$ cat config.mk
export PLATFORM = asap7
export DESIGN_NAME = mcpu_fetch_flat
export DESIGN_NICKNAME = d
export VERILOG_FILES = /design/src/rtl/mcpu_fetch_if.sv /design/src/rtl/mcpu_fetch.sv /design/src/flat_wrapper.sv
export SDC_FILE = /design/constraint.sdc
export NUM_CORES = 1
export LEC_CHECK = 0
export BUFFER_PORTS_ARGS = -buffer_cell BUFx2_ASAP7_75t_R
export CAP_MARGIN = 20
export CORE_MARGIN = 1
export CORE_UTILIZATION = 47
export CORNER = WC
export DETAILED_ROUTE_END_ITERATION = 16
export GPL_TIMING_DRIVEN = 0
export PLACE_DENSITY = 0.7
export SLEW_MARGIN = 20
export SYNTH_ARGS = -nofsm -noshare
export SYNTH_HDL_FRONTEND = slang
export SYNTH_SLANG_ARGS = --single-unit
$ cat constraint.sdc
# times in ps, capacitances in fF
create_clock -name clk -period 1140 [get_ports clk]
set_input_delay 171 -clock clk [delete_from_list [all_inputs] [get_ports clk]]
set_output_delay 171 -clock clk [all_outputs]
set_load 2 [all_outputs]
$ cat src/rtl/mcpu_fetch_if.sv
// mcpu_fetch_if: ROM fetch ports plus decoder-side queue view of the prefetch unit
interface mcpu_fetch_if #(
    parameter int IROM_ADDR_BITS = 14,
    parameter int DEPTH          = 4
);
    logic [IROM_ADDR_BITS-1:0]  irom_addr0;
    logic [IROM_ADDR_BITS-1:0]  irom_addr1;
    logic [7:0]                 irom_out0;
    logic [7:0]                 irom_out1;
    logic                       jump_en;
    logic [IROM_ADDR_BITS-1:0]  jump_addr;
    logic [1:0]                 consume;
    logic [$clog2(DEPTH+1)-1:0] avail;
    logic [7:0]                 head0;
    logic [7:0]                 head1;
    logic [IROM_ADDR_BITS-1:0]  head_pc;
    modport master (
        output irom_addr0, irom_addr1, avail, head0, head1, head_pc,
        input  irom_out0, irom_out1, jump_en, jump_addr, consume
    );
    modport slave (
        input  irom_addr0, irom_addr1, avail, head0, head1, head_pc,
        output irom_out0, irom_out1, jump_en, jump_addr, consume
    );
endinterface

$ cat src/rtl/mcpu_fetch.sv
// mcpu_fetch: two-byte-per-cycle instruction prefetch FIFO between the dual-port ROM and the decoder
module mcpu_fetch #(
    parameter int IROM_ADDR_BITS = 14,
    parameter int DEPTH          = 4
) (
    input logic          clk,
    input logic          reset,
    mcpu_fetch_if.master bus
);
    localparam int AW = IROM_ADDR_BITS;
    localparam int PW = $clog2(DEPTH);
    localparam int CW = $clog2(DEPTH + 1);

    logic [AW-1:0] r_fetch_pc;
    logic [AW-1:0] r_head_pc;
    logic [PW-1:0] r_rd_ptr;
    logic [PW-1:0] r_wr_ptr;
    logic [CW-1:0] r_count;
    logic [7:0]    r_mem [DEPTH];

    logic [CW-1:0] w_free;
    logic          w_wr2;
    logic [CW-1:0] w_nwr;
    logic [CW-1:0] w_cons;
    logic [CW-1:0] w_c;

    // Write sizing uses the pre-pop count so the ROM path never depends on consume
    always_comb begin
        w_free = CW'(DEPTH) - r_count;
        w_wr2  = w_free >= CW'(2);
        w_nwr  = w_wr2 ? CW'(2) : w_free;
        w_cons = CW'(bus.consume);
        w_c    = (bus.consume != 2'd3 && w_cons <= r_count) ? w_cons : '0;
    end

    assign bus.irom_addr0 = r_fetch_pc;
    assign bus.irom_addr1 = r_fetch_pc + AW'(1);
    assign bus.avail      = r_count;
    assign bus.head_pc    = r_head_pc;
    assign bus.head0      = (r_count != '0) ? r_mem[r_rd_ptr] : 8'h00;
    assign bus.head1      = (r_count >= CW'(2)) ? r_mem[r_rd_ptr + PW'(1)] : 8'h00;

    always_ff @(posedge clk) begin
        if (reset) begin
            r_fetch_pc <= '0;
            r_head_pc  <= '0;
            r_rd_ptr   <= '0;
            r_wr_ptr   <= '0;
            r_count    <= '0;
            for (int i = 0; i < DEPTH; i++) r_mem[i] <= 8'h00;
        end else if (bus.jump_en) begin
            r_count    <= '0;
            r_rd_ptr   <= r_wr_ptr;
            r_fetch_pc <= bus.jump_addr;
            r_head_pc  <= bus.jump_addr;
        end else begin
            if (w_nwr != '0) r_mem[r_wr_ptr] <= bus.irom_out0;
            if (w_wr2) r_mem[r_wr_ptr + PW'(1)] <= bus.irom_out1;
            r_wr_ptr   <= r_wr_ptr + PW'(w_nwr);
            r_fetch_pc <= r_fetch_pc + AW'(w_nwr);
            r_rd_ptr   <= r_rd_ptr + PW'(w_c);
            r_head_pc  <= r_head_pc + AW'(w_c);
            r_count    <= r_count + w_nwr - w_c;
        end
    end
endmodule

$ cat src/flat_wrapper.sv
// flat-port wrapper written by rule: the top's interface ports become plain ports
module mcpu_fetch_flat 
#(
    parameter int IROM_ADDR_BITS = 14,
    parameter int DEPTH          = 4
)
  (clk, reset, bus_irom_addr0, bus_irom_addr1, bus_avail, bus_head0, bus_head1, bus_head_pc, bus_irom_out0, bus_irom_out1, bus_jump_en, bus_jump_addr, bus_consume);
  mcpu_fetch_if #(.IROM_ADDR_BITS(IROM_ADDR_BITS), .DEPTH(DEPTH)) bus_i ();
  input logic clk;
  input logic reset;
  output wire logic [$bits(bus_i.irom_addr0)-1:0] bus_irom_addr0;
  output wire logic [$bits(bus_i.irom_addr1)-1:0] bus_irom_addr1;
  output wire logic [$bits(bus_i.avail)-1:0] bus_avail;
  output wire logic [$bits(bus_i.head0)-1:0] bus_head0;
  output wire logic [$bits(bus_i.head1)-1:0] bus_head1;
  output wire logic [$bits(bus_i.head_pc)-1:0] bus_head_pc;
  input wire logic [$bits(bus_i.irom_out0)-1:0] bus_irom_out0;
  input wire logic [$bits(bus_i.irom_out1)-1:0] bus_irom_out1;
  input wire logic [$bits(bus_i.jump_en)-1:0] bus_jump_en;
  input wire logic [$bits(bus_i.jump_addr)-1:0] bus_jump_addr;
  input wire logic [$bits(bus_i.consume)-1:0] bus_consume;
  assign bus_irom_addr0 = bus_i.irom_addr0;
  assign bus_irom_addr1 = bus_i.irom_addr1;
  assign bus_avail = bus_i.avail;
  assign bus_head0 = bus_i.head0;
  assign bus_head1 = bus_i.head1;
  assign bus_head_pc = bus_i.head_pc;
  assign bus_i.irom_out0 = bus_irom_out0;
  assign bus_i.irom_out1 = bus_irom_out1;
  assign bus_i.jump_en = bus_jump_en;
  assign bus_i.jump_addr = bus_jump_addr;
  assign bus_i.consume = bus_consume;
  mcpu_fetch #(.IROM_ADDR_BITS(IROM_ADDR_BITS), .DEPTH(DEPTH)) u_core (.clk(clk), .reset(reset), .bus(bus_i));
endmodule
==> results of run 1 <==
==> registers in the layout, summed over array words and instances (netlist names) <==
| register | flops |
|---|---|
| u_core.bus.head_pc | 14 |
| u_core.bus.avail | 3 |
| u_core.r_rd_ptr | 2 |
| u_core.r_mem | 32 |
| u_core.r_wr_ptr | 2 |
| u_core.bus.irom_addr0 | 14 |
==> worst paths after layout <==
path / from / to / slack [ps] / cells past startpoint
worst min register to register: u_core.r_mem[3][2] / u_core.r_mem[3][2] / 106 / 2
worst max register to register: u_core.bus.avail[1] / u_core.bus.avail[2] / 542 / 8
worst min-delay path: u_core.r_mem[3][2] / u_core.r_mem[3][2] / 106 / 2
worst max-delay path: u_core.r_rd_ptr[0] / bus_head0[6] / 424 / 6
==> placed cells by master, fill, tap and decap left out, drive strengths merged, types with 16 or more instances in the layout <==
cell type | Yosys | routed
AND2 | 25 | 25
DFFHQN | 67 | 67
NOR2 | 17 | 17
BUF | 42 | 152
AO222 | 16 | 16
AO21 | 29 | 29
INV | 62 | 63
OA21 | 30 | 30
NAND2 | 50 | 50
OR3 | 28 | 28
AO221 | 18 | 18
XNOR2 | 17 | 17
OA211 | 35 | 35
==> power breakdown <==
group / internal [W] / total (W) / switching (W)
combinational: 0.0000310 / 0.0000647 / 0.0000329
clock: 0.0000181 / 0.0000370 / 0.0000189
sequential: 0.0000635 / 0.0000700 / 0.00000626
==> cells in the mapped netlist (all sizes together), types with 7 or more instances <==
| cell type | n | area, um2 |
|---|---|---|
| NAND2 | 50 | 4.43 |
| XNOR2 | 17 | 2.74 |
| NOR2 | 17 | 1.55 |
| AOI21 | 9 | 1.05 |
| OR3 | 28 | 2.48 |
| INV | 62 | 2.74 |
| OA21 | 30 | 3.06 |
| AND3 | 12 | 1.05 |
| AO221 | 18 | 2.64 |
| AND2 | 25 | 2.19 |
| OR4 | 10 | 1.05 |
| AO32 | 14 | 1.63 |
| OAI21 | 9 | 1.05 |
| BUF | 42 | 3.56 |
| DFFHQN | 67 | 19.5 |
| OR2 | 7 | 0.642 |
| AO222 | 16 | 2.80 |
| OA211 | 35 | 4.08 |
| AO21 | 29 | 2.55 |
==> stage by stage <==
step	setup slack [ps]	cell area, um2	hold slack [ps]	utilization (%)
after floorplan	580	64.4	103	-
after global placement	525	73.8	106	54.5
after detailed placement	514	73.8	106	54.5
after CTS	423	75.5	106	55.7
after global routing	405	75.5	107	55.7
final	424	75.5	106	55.7
==> per-layer routing <==
layer,routed length (um),vias to the layer above,global-route usage [%],share of wire [%]
M4,218,69,2.71,13
M2,608,2964,25.1,36
M1,-,2074,-,-
M3,817,465,21.5,48
M7,0,-,0,0
M5,57,0,3.69,3.4
M6,0,0,0,0
==> critical path, stage by stage, from the launching register on <==
cell,delay [ps]
DFFHQNx1_ASAP7_75t_R,112
INVx1_ASAP7_75t_R,92
BUFx2_ASAP7_75t_R,96
NAND2x1_ASAP7_75t_R,22
OA211x2_ASAP7_75t_R,57
OA21x2_ASAP7_75t_R,37
BUFx2_ASAP7_75t_R,33
==> layout make-up <==
| class | instances | share of cell area (%) |
|---|---|---|
| repair buffers | 95 | 9.18 |
| flip-flops and latches | 67 | 25.9 |
| clock buffers | 15 | 2.03 |
| well taps | 86 | 3.32 |
| multi-input cells | 349 | 51.1 |
| plain buffers | 42 | 4.71 |
| clock inverters | 1 | 0.0966 |
| inverters | 62 | 3.63 |
==> cells by family after synthesis <==
group | after synthesis | synth area share (%)
flops | 67 | 30.3
xor+xnor | 18 | 4.50
simple gates | 161 | 23.4
fa+ha+maj | 2 | 0.634
buf+inv | 104 | 9.78
compound gates | 168 | 31.4
==> summary.md, run 1 <==
| Metric | Value |
|---|---|
| Outcome | `completed` |
| Number of sinks handled by clock tree synthesis | `67` |
| Setup fix buffers added after clock tree synthesis | `0` |
| Post-Syn Area | `64.4 um2` |
| Number of levels in the clock H-tree | `3` |
| Final TNS setup | `0 ps` |
| Initial cell density of the core | `between 40% and 50%` |
| Most used flip-flop cell after synthesis | `DFFHQNx1_ASAP7_75t_R` |
| Pwr dens | `2280 nW/um2` |
| Multi-input gate area in the final layout | `slightly below 40 um2` |
| DRC violations left | `0` |
| Clock buffer depth | `2` |
| Root Buffer | `BUFx4_ASAP7_75t_R` |
| Maximum frequency from static timing analysis | `~1400 MHz` |
| Post-route clock period utilization | `62.8%` |
| Number of placement rows | `43` |
| Via Count | `5572` |
| Count of synthesis-stage warnings from yosys | `1` |
| Ratio of cells with drive above 1 in the final layout | `between 40% and 50%` |
| Post-Route WL | `roughly 1.7 mm` |
| TritonCTS Buffers | `9` |
| Sequential cell area in the final layout | `roughly 20 um2` |
| Filler Cell Count | `approximately 750` |
| Vias in the first global route | `just over 5000` |
| Clock insertion delay at the later pin of the skew report | `between 90 and 100 ps` |
| Class of the tightest hold or removal check | `register to register` |
| Type of element capturing the critical path | `output port` |
| Total of cells resized after clock tree synthesis | `0` |
| Arrival time at the worst endpoint | `between 500 and 600 ps` |
| Reported leakage power | `~970 nW` |
| Global-route total usage across every layer | `a little over a tenth` |
| Maximum number of pins on one net before global-route repair | `11` |
| Synth-to-Final Area Change | `17.1%` |
| Post-detailed-route count of antenna-violating nets | `0` |
| WL per Instance | `~2.4 um` |
| Final std cells w/o fill | `about 720` |
| Critical Path Source Type | `register` |
| Distinct cell type count after synthesis | `44` |
| Sequential cell area fraction in the yosys report | `between 30% and 40%` |
| Clock tree from TritonCTS | `done` |
| Synthesis-stage register bit count | `67` |
| Area of the die | `around 190 um2` |
| Hold-fix buffers, CTS | `0` |
| Overall power after layout | `between 0.00015 and 0.0002 W` |
| Buffers on Ports | `95` |
| Share of flip-flops with an asynchronous set or reset after synthesis | `0%` |
| Number of nets in the layout | `roughly 660` |
| Minimum period implied by the final worst setup slack | `a little over 700 ps` |
| Setup repair after global routing missed its margin | `no` |
| RD Place Congestion | `around 0.56` |
| Critical path peak fanout | `10` |
| Number of violations reported at the end of detailed-routing iteration 0 | `about 150` |
| Post-DR vias/cell | `7.77` |
| Worst Max-Slew Pin Slew | `~170 ps` |
| Antenna Diode Count | `0` |
| # setup viols final | `0` |
| Remaining Overflow, GRT | `0` |
| Number of primary I/O pins | `between 90 and 100` |
| Slew HR | `46.3%` |
| Crit path required time | `969 ps` |
| Core area | `~140 um2` |
| Final HPWL DP | `around 1.3 mm` |
| Number of max-slew violations in the final report | `0` |
| Number of violations of the max-capacitance limit | `0` |
| First-pass GRT wire length | `~2.6 mm` |
| Placed Instances | `701` |
| Type of the worst setup path | `register to output port` |
| Number of detailed-route iterations in the first pass | `4` |
| Mean Syn Cell Area | `about 0.12 um2` |
| Maximum ir drop on the vdd rail | `0.724 mV` |
| Final hold violation count | `0` |
| Die outline width | `13.7 um` |
| Gate Count Post-Synth | `between 500 and 600` |
| Die Span Y | `~14 um` |
| Syn_nets | `~560` |
| Clock Skew | `approximately 6.5 ps` |
| Clock slew seen by the registers of the worst setup and hold paths | `between 30 and 40 ps` |
Power figures use the tool's default switching activity.
==> run 2, diff against run 1 <==
Settings changed: PLACE_DENSITY 0.7 to 0.72.
Clock period 1140 ps to 620 ps, I/O delays scaled along.
==> run 2 against run 1 <==
Non-clock buffer count up 6. Global-route usage about the same. Clock-buffer cell count down 3. Worst setup slack worse by 410 ps. Sequential power up 83%. Clock skew down 0.13 ps. Largest cell class unchanged.
==> summary.md, run 2 (same netlist as run 1, synthesis figures left out) <==
| Metric | Value |
|---|---|
| Slew HR | `44.1% (-2.1 points)` |
| Buffers on Ports | `95 (unchanged)` |
| DRC violations left | `0 (unchanged)` |
| Least setup slack across all paths after layout | `15.6 ps (-409 ps)` |
| Number of violations reported at the end of detailed-routing iteration 0 | `176 (+19%)` |
| Number of nets in the layout | `669 (+0.90%)` |
| Buf+Inv Stages, Crit Path | `2 (-1)` |
| P_int | `0.000227 W (+100%)` |
| Share of the core filled with cells in the final layout | `56.6% (+0.86 points)` |
| Final std cells w/o fill | `723 (+0.84%)` |
| Via Count | `5607 (+0.63%)` |
| WL per Instance | `2.34 um (-1.2%)` |
| Cell family with most CP delay | `simple AND/OR/NAND/NOR gates` |
| Post-route clock period utilization | `between 90% and 100%` |
| Register-to-Register Setup Slack | `21 ps (-521 ps)` |
| Number of levels in the clock H-tree | `3 (unchanged)` |
| TritonCTS Buffers | `9 (unchanged)` |
| Global-route total usage across every layer | `10.9% (-0.047 points)` |
| Root Buffer | `BUFx4_ASAP7_75t_R` |
| First-pass GRT wire length | `2.61 mm (-0.50%)` |
| Ratio of cells with drive above 1 in the final layout | `47.9% (+0.81 points)` |
| Worst-path cell with the longest stage delay | `DFFHQNx1_ASAP7_75t_R` |
| Pwr dens | `4420 nW/um2 (+94%)` |
| Sequence of cells on the critical path | `BUFx6f -> OR3x1 -> OR3x2 -> OR3x2 -> OR2x2 -> AND2x2 -> BUFx2` |
| Commonest cells after routing, fill and taps aside | `BUFx2_ASAP7_75t_R (130), DFFHQNx1_ASAP7_75t_R (67), INVx1_ASAP7_75t_R (59)` |
| Area of the die | `188 um2 (unchanged)` |
| Portion of total power attributed to combinational logic | `35.0% (-2.7 points)` |
| Final design area excluding fillers | `76.6 um2 (+1.5%)` |
| Most frequent standard cell in the layout excluding fill and tap cells | `BUFx2_ASAP7_75t_R` |
| Terminus of the critical flop-to-flop path | `u_core.bus.avail[2]` |
| Routed length on M4 | `215 um (-1.4%)` |
| Class of the tightest hold or removal check | `primary input to register` |
| Reg-to-Reg Start | `u_core.bus.avail[1]` |
| Maximum number of pins on one net before global-route repair | `13 (+2)` |
| Die outline width | `13.7 um (unchanged)` |
| Seq pwr share | `37.8% (-3.0 points)` |
| Maximum ir drop on the vdd rail | `1.73 mV (+140%)` |
| Antenna Diode Count | `0 (unchanged)` |
| Final TNS setup | `0 ps (unchanged)` |
| # setup viols final | `0 (unchanged)` |
| Initial cell density of the core | `47.6% (unchanged)` |
| Type of the worst setup path | `register to output port` |
| Multi-input gate area in the final layout | `38.6 um2 (about the same)` |
| Biggest cell delay along the critical path | `85 ps (-27 ps)` |
| Die Span Y | `13.7 um (unchanged)` |
| Crit path required time | `527 ps (-442 ps)` |
| Filler Cell Count | `727 (-2.4%)` |
| Synth-to-Final Area Change | `18.9%` |
| Area after DPL | `73.8 um2 (unchanged)` |
| Wire length on M3 | `821 um (+0.49%)` |
| Hold-fix buffers, CTS | `0 (unchanged)` |
| Part of the total power dissipated in the clock network | `27.2% (+5.6 points)` |
| Critical path peak fanout | `5 (-5)` |
| Crit. Startpoint | `u_core.bus.irom_addr0[1]` |
| Core area | `135 um2 (unchanged)` |
| Reported leakage power | `1000 nW (+2.8%)` |
| Minimum period implied by the final worst setup slack | `between 600 and 700 ps` |
| Worst setup path endpoint | `bus_irom_addr1[12]` |
| Number of flip-flops in the largest register | `32 (unchanged)` |
| Post-DR vias/cell | `7.76 (-0.21%)` |
| Critical Path Source Type | `register` |
| Final hold violation count | `0 (unchanged)` |
| Clock insertion delay at the later pin of the skew report | `94 ps (+2 ps)` |
| Depth of the most critical reg-to-reg path | `8 (unchanged)` |
| Type of element capturing the critical path | `output port` |
| Number of max-slew violations in the final report | `0 (unchanged)` |
| Register with the most flip-flops | `u_core.r_mem` |
| Maximum frequency from static timing analysis | `1650 MHz` |
| Worst Max-Slew Pin Slew | `179 ps (+6.87 ps)` |
| Number of violations of the max-capacitance limit | `0 (unchanged)` |
| Arrival time at the worst endpoint | `511 ps (-33 ps)` |
| Number of detailed-route iterations in the first pass | `6 (+2)` |
| Clock tree from TritonCTS | `done` |
| CP Depth | `7 (+1)` |
| Number of sinks handled by clock tree synthesis | `67 (unchanged)` |
| Routed M2 length | `598 um (-1.6%)` |
| Hold Path Origin | `bus_jump_addr[6]` |
| RD Place Congestion | `0.552 (-2.1%)` |
| Setup repair after global routing missed its margin | `no` |
| Clock Skew | `6.41 ps (-0.127 ps)` |
| Sequential cell area in the final layout | `19.5 um2 (unchanged)` |
| Post-detailed-route count of antenna-violating nets | `0 (unchanged)` |
| Number of primary I/O pins | `96 (unchanged)` |
| Switching power as a share of total power | `32.7% (-1.1 points)` |
| Cell with the most instances on the worst path | `OR3x2_ASAP7_75t_R` |
| Post-placement setup slack | `27.1 ps (-487 ps)` |
| Remaining Overflow, GRT | `0 (unchanged)` |
| Clock slew seen by the registers of the worst setup and hold paths | `36 ps (+2 ps)` |
| Post-Route WL | `1.70 mm (-0.35%)` |
| Net switching power of the design | `0.000111 W (+91%)` |
| Placed Instances | `701 (unchanged)` |
| Clock buffer depth | `2 (unchanged)` |
| Vias in the first global route | `5176 (-0.12%)` |
| Number of placement rows | `43 (unchanged)` |
| Outcome | `completed` |
| Final HPWL DP | `1.25 mm (-1.4%)` |
[run 2: area by class of cell]
type                    count  area share [%]
multi-input cells         349            50.4
flip-flops and latches     67            25.5
repair buffers            101            9.63
plain buffers              42            4.64
inverters                  62            3.60
well taps                  86            3.27
clock buffers              12            2.61
clock inverters             4           0.381
[run 2: power groups by stage]
stage / sequential (W) / clock, W / combinational (W)
after CTS: 0.000128 / 0.0000922 / 0.000118
after global routing: 0.000129 / 0.0000960 / 0.000124
after global placement: 0.000132 / 0 / 0.000116
after floorplan: 0.000130 / 0 / 0.0000913
final: 0.000128 / 0.0000922 / 0.000119
after detailed placement: 0.000132 / 0 / 0.000117
[run 2: how the worst min path moves through the flow]
stage	end	slack [ps]	cells past startpoint
4_1_cts	u_core.bus.head_pc[13]	30	2
6_report	u_core.bus.head_pc[6]	32	2
2_1_floorplan	u_core.r_mem[3][0]	103	2
5_1_grt	u_core.bus.head_pc[13]	25	2
3_5_place_dp	u_core.r_mem[3][3]	107	2
3_3_place_gp	u_core.r_mem[3][0]	107	2
[run 2: what timing repair did]
item	CTS	global route
pin swaps	2	2
endpoints found under the setup margin	10	3
gates resized for setup	2	0
cloned	0	0
setup buffers	3	3
[run 2: metal layers]
metal	vias up	part of all wire [%]	track usage, %
M2	2954	35	24.4
M6	0	0	0
M4	80	13	3.14
M1	2085	-	-
M7	-	0	0
M3	488	48	21.6
M5	0	3.5	3.69
[run 2: metrics by stage]
stage / power (W) / hold WS, ps
6_report: 0.000339 / 32.0
3_3_place_gp: 0.000248 / 107
2_1_floorplan: 0.000222 / 103
4_1_cts: 0.000338 / 30.2
5_1_grt: 0.000349 / 25.3
3_5_place_dp: 0.000249 / 107
